## src/rtl/nl2_dbank_pkg.sv

```systemverilog
// Shared definitions for the dbank write-response path.
// Holds the AXI response codes, the exclusive-monitor error bit position
// and the AW classification helper used when a response entry is queued.
package nl2_dbank_pkg;

    localparam int unsigned RESP_W            = 2;
    localparam int unsigned EXCL_ERR_W        = 2;
    localparam int unsigned EXCL_ERR_FAIL_BIT = 1;

    localparam logic [RESP_W-1:0] AXI_RESP_OKAY   = 2'b00;
    localparam logic [RESP_W-1:0] AXI_RESP_EXOKAY = 2'b01;

    // Response code and kill decision for one AW command; the ID-carrying
    // entry type depends on the ID width, so it is declared in the top.
    typedef struct packed {
        logic [RESP_W-1:0] resp;
        logic              kill;
    } bresp_cls_t;

    // Classify an accepted AW: plain writes get OKAY, exclusive writes that
    // the monitor passed get EXOKAY, failed exclusives are killed with OKAY.
    function automatic bresp_cls_t classify_aw(input logic                  awlock,
                                               input logic [EXCL_ERR_W-1:0] excl_err);
        bresp_cls_t cls;
        cls.resp = AXI_RESP_OKAY;
        cls.kill = 1'b0;
        if (awlock) begin
            if (excl_err[EXCL_ERR_FAIL_BIT]) begin
                cls.kill = 1'b1;
            end else begin
                cls.resp = AXI_RESP_EXOKAY;
            end
        end
        return cls;
    endfunction

endpackage

```

## src/rtl/nl2_dbank_bresp_gen_if.sv

```systemverilog
// Signal bundle between the AXI master, exclusive monitor, bank and the
// write-response generator.
//   slave  : the response generator (consumes AW/B-ready/bank status,
//            produces AW-ready, kill, B channel and the overflow flag)
//   master : the surrounding environment (master, monitor and bank side)
interface nl2_dbank_bresp_gen_if #(
    parameter int unsigned WR_ID_SIZE = 1
);
    import nl2_dbank_pkg::*;

    logic                  axi_awvalid;
    logic                  axi_awlock;
    logic [WR_ID_SIZE-1:0] axi_awid;
    logic                  bnk_awready;
    logic                  axi_awready;
    logic [EXCL_ERR_W-1:0] excl_err;
    logic                  bnk_cmd_kill;
    logic                  bnk_wr_done;
    logic                  axi_bvalid;
    logic                  axi_bready;
    logic [WR_ID_SIZE-1:0] axi_bid;
    logic [RESP_W-1:0]     axi_bresp;
    logic                  resp_overflow_err;

    modport slave (
        input  axi_awvalid, axi_awlock, axi_awid, bnk_awready, excl_err,
               bnk_wr_done, axi_bready,
        output axi_awready, bnk_cmd_kill, axi_bvalid, axi_bid, axi_bresp,
               resp_overflow_err
    );

    modport master (
        output axi_awvalid, axi_awlock, axi_awid, bnk_awready, excl_err,
               bnk_wr_done, axi_bready,
        input  axi_awready, bnk_cmd_kill, axi_bvalid, axi_bid, axi_bresp,
               resp_overflow_err
    );

endinterface

```

## src/rtl/nl2_dbank_bresp_fifo.sv

```systemverilog
// Generic synchronous in-order FIFO.
// Ports:
//   axi_clk, rst_a : clock, asynchronous active-high reset
//   push, din      : write request and data (ignored while full)
//   pop            : read request (ignored while empty)
//   dout           : head entry, read straight from the storage registers
//   full, empty    : status decoded from the registered pointers only
module nl2_dbank_bresp_fifo #(
    parameter int unsigned DATA_W = 4,
    parameter int unsigned DEPTH  = 4
) (
    input  logic              axi_clk,
    input  logic              rst_a,
    input  logic              push,
    input  logic [DATA_W-1:0] din,
    input  logic              pop,
    output logic [DATA_W-1:0] dout,
    output logic              full,
    output logic              empty
);

    localparam int unsigned IDX_W = $clog2(DEPTH);
    localparam int unsigned PTR_W = IDX_W + 1;

    logic [PTR_W-1:0]  wr_ptr;
    logic [PTR_W-1:0]  rd_ptr;
    logic [DATA_W-1:0] mem [DEPTH];
    logic              push_ok;
    logic              pop_ok;

    // Extra pointer MSB separates the full and empty cases when indices match.
    assign full  = (wr_ptr[IDX_W] != rd_ptr[IDX_W]) &&
                   (wr_ptr[IDX_W-1:0] == rd_ptr[IDX_W-1:0]);
    assign empty = (wr_ptr == rd_ptr);

    assign push_ok = push & ~full;
    assign pop_ok  = pop & ~empty;

    assign dout = mem[rd_ptr[IDX_W-1:0]];

    // Pointer update; both ends may move in the same cycle.
    always_ff @(posedge axi_clk or posedge rst_a) begin
        if (rst_a) begin
            wr_ptr <= '0;
            rd_ptr <= '0;
        end else begin
            if (push_ok) begin
                wr_ptr <= wr_ptr + PTR_W'(1);
            end
            if (pop_ok) begin
                rd_ptr <= rd_ptr + PTR_W'(1);
            end
        end
    end

    // Storage; stale contents are harmless because the reader qualifies them.
    always_ff @(posedge axi_clk) begin
        if (push_ok) begin
            mem[wr_ptr[IDX_W-1:0]] <= din;
        end
    end

endmodule

```

## src/rtl/nl2_dbank_bresp_gen.sv

```systemverilog
// dbank write-response generator, downstream of the exclusive monitor.
// Queues one response entry per accepted AW, kills failed exclusive writes
// toward the bank and returns BID/BRESP in order once the bank has finished
// the write (or right away for killed writes).
// Ports:
//   axi_clk, rst_a : clock, asynchronous active-high reset
//   bus (slave)    : AW handshake and exclusive-monitor status, bank ready,
//                    kill pulse and write-done, AXI B channel, sticky
//                    response-overflow error
module nl2_dbank_bresp_gen
    import nl2_dbank_pkg::*;
#(
    parameter int unsigned WR_ID_SIZE = 1,
    parameter int unsigned DEPTH      = 4
) (
    input  logic                  axi_clk,
    input  logic                  rst_a,
    nl2_dbank_bresp_gen_if.slave  bus
);

    localparam int unsigned CNT_W = $clog2(DEPTH) + 1;

    typedef struct packed {
        logic [WR_ID_SIZE-1:0] id;
        logic [RESP_W-1:0]     resp;
        logic                  kill;
    } bresp_entry_t;

    localparam int unsigned ENTRY_W = $bits(bresp_entry_t);

    bresp_cls_t   aw_cls;
    bresp_entry_t push_entry;
    bresp_entry_t head;
    logic         full;
    logic         empty;
    logic         push;
    logic         pop;
    logic         push_live;
    logic         pop_live;
    logic         bvalid_int;
    logic         no_live;
    logic         done_ok;
    logic         kill_q;
    logic         overflow_q;
    logic [CNT_W-1:0] done_cnt;
    logic [CNT_W-1:0] nk_cnt;

    // AW acceptance; full comes from registered pointers only.
    assign bus.axi_awready = bus.bnk_awready & ~full;
    assign push            = bus.axi_awvalid & bus.axi_awready;

    assign aw_cls          = classify_aw(bus.axi_awlock, bus.excl_err);
    assign push_entry.id   = bus.axi_awid;
    assign push_entry.resp = aw_cls.resp;
    assign push_entry.kill = aw_cls.kill;

    nl2_dbank_bresp_fifo #(
        .DATA_W (ENTRY_W),
        .DEPTH  (DEPTH)
    ) u_fifo (
        .axi_clk (axi_clk),
        .rst_a   (rst_a),
        .push    (push),
        .din     (push_entry),
        .pop     (pop),
        .dout    (head),
        .full    (full),
        .empty   (empty)
    );

    // B valid decodes only flop state, so it holds until the handshake pops.
    assign bvalid_int = ~empty & (head.kill | (done_cnt != '0));
    assign pop        = bvalid_int & bus.axi_bready;
    assign pop_live   = pop & ~head.kill;
    assign push_live  = push & ~aw_cls.kill;

    // A completion is only credible if some non-killed write is still
    // waiting for one (queued non-killed entries exceed collected dones).
    assign no_live = (nk_cnt == done_cnt);
    assign done_ok = bus.bnk_wr_done & ~no_live;

    assign bus.axi_bvalid        = bvalid_int;
    assign bus.axi_bid           = bvalid_int ? head.id   : '0;
    assign bus.axi_bresp         = bvalid_int ? head.resp : AXI_RESP_OKAY;
    assign bus.bnk_cmd_kill      = kill_q;
    assign bus.resp_overflow_err = overflow_q;

    // Kill pulse and sticky overflow flag.
    always_ff @(posedge axi_clk or posedge rst_a) begin
        if (rst_a) begin
            kill_q     <= 1'b0;
            overflow_q <= 1'b0;
        end else begin
            kill_q     <= push & aw_cls.kill;
            overflow_q <= overflow_q | (bus.bnk_wr_done & no_live);
        end
    end

    // Completions collected but not yet returned on B.
    always_ff @(posedge axi_clk or posedge rst_a) begin
        if (rst_a) begin
            done_cnt <= '0;
        end else begin
            case ({done_ok, pop_live})
                2'b10:   done_cnt <= done_cnt + CNT_W'(1);
                2'b01:   done_cnt <= done_cnt - CNT_W'(1);
                default: done_cnt <= done_cnt;
            endcase
        end
    end

    // Non-killed entries currently in the FIFO.
    always_ff @(posedge axi_clk or posedge rst_a) begin
        if (rst_a) begin
            nk_cnt <= '0;
        end else begin
            case ({push_live, pop_live})
                2'b10:   nk_cnt <= nk_cnt + CNT_W'(1);
                2'b01:   nk_cnt <= nk_cnt - CNT_W'(1);
                default: nk_cnt <= nk_cnt;
            endcase
        end
    end

endmodule

```

## src/flat_wrapper.sv

```systemverilog
// flat-port wrapper written by rule: the top's interface ports become plain ports
module nl2_dbank_bresp_gen_flat import nl2_dbank_pkg::*;
#(
    parameter int unsigned WR_ID_SIZE = 1,
    parameter int unsigned DEPTH      = 4
)
  (axi_clk, rst_a, bus_axi_awvalid, bus_axi_awlock, bus_axi_awid, bus_bnk_awready, bus_excl_err, bus_bnk_wr_done, bus_axi_bready, bus_axi_awready, bus_bnk_cmd_kill, bus_axi_bvalid, bus_axi_bid, bus_axi_bresp, bus_resp_overflow_err);
  nl2_dbank_bresp_gen_if #(.WR_ID_SIZE(WR_ID_SIZE)) bus_i ();
  input  logic axi_clk;
  input  logic rst_a;
  input wire logic [$bits(bus_i.axi_awvalid)-1:0] bus_axi_awvalid;
  input wire logic [$bits(bus_i.axi_awlock)-1:0] bus_axi_awlock;
  input wire logic [$bits(bus_i.axi_awid)-1:0] bus_axi_awid;
  input wire logic [$bits(bus_i.bnk_awready)-1:0] bus_bnk_awready;
  input wire logic [$bits(bus_i.excl_err)-1:0] bus_excl_err;
  input wire logic [$bits(bus_i.bnk_wr_done)-1:0] bus_bnk_wr_done;
  input wire logic [$bits(bus_i.axi_bready)-1:0] bus_axi_bready;
  output wire logic [$bits(bus_i.axi_awready)-1:0] bus_axi_awready;
  output wire logic [$bits(bus_i.bnk_cmd_kill)-1:0] bus_bnk_cmd_kill;
  output wire logic [$bits(bus_i.axi_bvalid)-1:0] bus_axi_bvalid;
  output wire logic [$bits(bus_i.axi_bid)-1:0] bus_axi_bid;
  output wire logic [$bits(bus_i.axi_bresp)-1:0] bus_axi_bresp;
  output wire logic [$bits(bus_i.resp_overflow_err)-1:0] bus_resp_overflow_err;
  assign bus_i.axi_awvalid = bus_axi_awvalid;
  assign bus_i.axi_awlock = bus_axi_awlock;
  assign bus_i.axi_awid = bus_axi_awid;
  assign bus_i.bnk_awready = bus_bnk_awready;
  assign bus_i.excl_err = bus_excl_err;
  assign bus_i.bnk_wr_done = bus_bnk_wr_done;
  assign bus_i.axi_bready = bus_axi_bready;
  assign bus_axi_awready = bus_i.axi_awready;
  assign bus_bnk_cmd_kill = bus_i.bnk_cmd_kill;
  assign bus_axi_bvalid = bus_i.axi_bvalid;
  assign bus_axi_bid = bus_i.axi_bid;
  assign bus_axi_bresp = bus_i.axi_bresp;
  assign bus_resp_overflow_err = bus_i.resp_overflow_err;
  nl2_dbank_bresp_gen #(.WR_ID_SIZE(WR_ID_SIZE), .DEPTH(DEPTH)) u_core (.axi_clk(axi_clk), .rst_a(rst_a), .bus(bus_i));
endmodule
```

## config.mk

```make
export PLATFORM = ihp-sg13g2
export DESIGN_NAME = nl2_dbank_bresp_gen_flat
export DESIGN_NICKNAME = d
export VERILOG_FILES = /design/src/rtl/nl2_dbank_pkg.sv /design/src/rtl/nl2_dbank_bresp_gen_if.sv /design/src/rtl/nl2_dbank_bresp_fifo.sv /design/src/rtl/nl2_dbank_bresp_gen.sv /design/src/flat_wrapper.sv
export SDC_FILE = /design/constraint.sdc
export NUM_CORES = 1
export LEC_CHECK = 0
export BUFFER_PORTS_ARGS = -buffer_cell sg13g2_buf_2
export CAP_MARGIN = 15
export CELL_PAD_IN_SITES_DETAIL_PLACEMENT = 2
export CELL_PAD_IN_SITES_GLOBAL_PLACEMENT = 2
export CORE_MARGIN = 25
export CORE_UTILIZATION = 35
export CTS_BUF_LIST = sg13g2_buf_16
export DETAILED_ROUTE_END_ITERATION = 8
export HOLD_SLACK_MARGIN = 0.08
export PLACE_DENSITY_LB_ADDON = 0.1
export SYNTH_ARGS = -nofsm -noshare
export SYNTH_HDL_FRONTEND = slang
export SYNTH_SLANG_ARGS = --single-unit
```

## constraint.sdc

```tcl
create_clock -name axi_clk -period 2.5 [get_ports axi_clk]
set_input_delay 0.375 -clock axi_clk [delete_from_list [all_inputs] [get_ports axi_clk]]
set_output_delay 0.375 -clock axi_clk [all_outputs]
set_load 0.01 [all_outputs]
```

==> flow_metrics.tcl <==
set metrics [dict create \
    cts-root-buf "buf_16" \
    maxCapViolations 0 \
    fin_crit_sh 0.617 \
    synth_seq_cells 26 \
    setup_viol_count_final 0 \
    worstSetupPathType "flip-flop to output pin" \
    dieArea_um2 18300 \
    row_count 22 \
    drv_fanout 0 \
    ys.flop_type "dfrbpq_1" \
    taps 0 \
    drt_pre_antenna_iters 3 \
    drcViolationCount 0 \
    ctsResizeCount 0 \
    syn_area_um2 2540 \
    route.metal4.wl_um 0 \
    rsz0062_at_grt "false" \
    endpoint_kind "output pin" \
    cp_max_fo 7 \
    cts_hold_buf 0 \
    io_buffers 14 \
    synth_cell_types 30 \
    start_util 0.362 \
    power-per-cell-area_nw_per_um2 675 \
    cts_buffers 5 \
    finalSetupTns_ns 0 \
    ys_warn_count 1 \
    cts_buffer_depth 2 \
    drt-initial-drc-count 32 \
    final_net_count 154 \
    cts_setup_buffers 0 \
    worstPathArrival_ns 1.17 \
    pin_count 17 \
    wl_metal2_mm 2.03 \
    syn_avg_cell_area_um2 22.1 \
    skew_ns 0.00253 \
    die_w_um 135 \
    core_um2 7030 \
    p_total_w 0.00196 \
    grt_overflow 0 \
    diodes 0 \
    crit_path_start_kind "flip-flop" \
    vias 820 \
    outcome "complete, no violations" \
    viasPerCell 5.69 \
    dpl.hpwl_mm 3.10 \
    grt_pass1_wl_mm 6.29 \
    hold_violations 0 \
    worst_pin_slew_ns 0.412 \
    peakVddDrop_uv 2610 \
    area_growth_pct 13.8 \
    cts.sinks 26 \
    syn_inst 115 \
    max_freq_mhz 648 \
    drv_slew 0 \
    antenna_left 0 \
    synth-seq-area-share 0.501 \
    track_usage 0.0323 \
    grt_pass1_vias 949 \
    antenna_found_initial 0 \
    fp.dieH_um 135 \
    h-tree-depth 2 \
    hp-class "flip-flop to flip-flop" \
    worstPathRequired_ns 2.12 \
    grt_max_degree 9 \
    wl_per_cell_um 27.4 \
    gp_congestion 0.493 \
    wl_metal3_mm 1.91 \
    slew-limit-headroom 0.836 \
    clk_latency_ns 0.14 \
    clk_pin_slew_worst_paths_ns 0.02 \
    wirelength_mm 3.94 \
    p_leak_nw 270 \
    period_minus_slack_ns 1.54 \
    cts_tree "done" \
    drive_gt1_frac 0.194 \
]
## area by class of cell
type | count | area [µm²]
fillers | 458 | 4130
flip-flops and latches | 26 | 1270
multi-input cells | 77 | 1120
clock buffers | 5 | 227
repair buffers | 15 | 134
tie cells | 13 | 94.3
inverters | 6 | 32.7
clock inverters | 2 | 10.9
## Yosys cell counts (all sizes together) (2+ instances only)
| master | number | share of area |
|---|---|---|
| dfrbpq | 26 | 0.50 |
| mux2 | 16 | 0.11 |
| xnor2 | 13 | 0.074 |
| xor2 | 8 | 0.046 |
| inv | 6 | 0.013 |
| nor3 | 5 | 0.032 |
| and2 | 4 | 0.015 |
| buf | 4 | 0.039 |
| nand2 | 4 | 0.011 |
| nand3 | 4 | 0.014 |
| mux4 | 3 | 0.045 |
| a21o | 2 | 0.010 |
| a21oi | 2 | 0.0071 |
| and4 | 2 | 0.011 |
| nand2b | 2 | 0.0093 |
| nand4 | 2 | 0.0086 |
| nor2 | 2 | 0.0057 |
| nor2b | 2 | 0.0086 |
| or2 | 2 | 0.0071 |
## through the flow
stage	hold WS [ns]	setup slack (ns)	utilization	cell area (µm²)	std cells
4_1_cts	0.281	0.907	0.412	2900	144
3_3_place_gp	0.272	0.958	0.378	2660	137
5_1_grt	0.297	0.841	0.412	2900	144
6_report	0.276	0.957	0.412	2900	144
2_1_floorplan	0.264	1.23	-	2620	126
3_5_place_dp	0.273	0.967	0.378	2660	137
## state kept, by name, indices dropped and copies added (netlist names)
signal,cells
u_core.u_fifo.mem,12
u_core.done_cnt,3
u_core.bus.bnk_cmd_kill,1
u_core.nk_cnt,3
u_core.u_fifo.rd_ptr,3
u_core.u_fifo.wr_ptr,3
u_core.bus.resp_overflow_err,1
## cells by family after synthesis
kind of cell | after synthesis | share of synthesized area
other | 2 | 0.00571
muxes | 19 | 0.159
buffers and inverters | 10 | 0.0521
AOI/OAI and AO/OA | 5 | 0.0207
xor gates and xnor gates | 21 | 0.120
and+or+nand+nor | 32 | 0.142
DFF | 26 | 0.501
## layer usage
layer	track usage	part of all wire
Metal2	0.0771	0.51
Metal3	0.0547	0.49
Metal4	0	0
Metal5	0	0
## final timing paths
kind / startpoint / to / slack, ns / depth (start not counted)
worst max-delay path: u_core.u_fifo.rd_ptr[0] / bus_axi_bid / 0.96 / 5
worst min-delay path: u_core.bus.resp_overflow_err / u_core.bus.resp_overflow_err / 0.28 / 2
worst max register to register: u_core.u_fifo.rd_ptr[0] / u_core.done_cnt[2] / 1.00 / 4
worst min register to register: u_core.bus.resp_overflow_err / u_core.bus.resp_overflow_err / 0.28 / 2
max in group asynchronous: rst_a / u_core.u_fifo.rd_ptr[0] / 1.62 / 3
min in group asynchronous: rst_a / u_core.u_fifo.wr_ptr[2] / 0.61 / 2
## worst max-delay path, stage by stage, from the launching register on
cell and delay (ns):
dfrbpq_1 0.32, mux4_1 0.25, nand2b_1 0.08, nor2b_2 0.17
and2_1 0.12, buf_2 0.08
## cells in the final DEF (no fill, tap or decap), types with 3 or more instances in the layout
cell type   n
inv_1       8
mux2_1     16
dfrbpq_1   26
xnor2_1    13
buf_2      14
tiehi      12
nand3_1     4
mux4_1      3
buf_16      5
and2_1      3
nor3_2      5
xor2_1      8
nand2_1     4
## report_power, final
| part | internal (W) | total [W] | switching, W |
|---|---|---|---|
| clock network | 0.000294 | 0.000418 | 0.000124 |
| registers | 0.000833 | 0.000961 | 0.000128 |
| logic | 0.000341 | 0.000576 | 0.000234 |
| total | 0.00147 | 0.00196 | 0.000487 |
No activity file was read; power rests on OpenSTA's default activity.
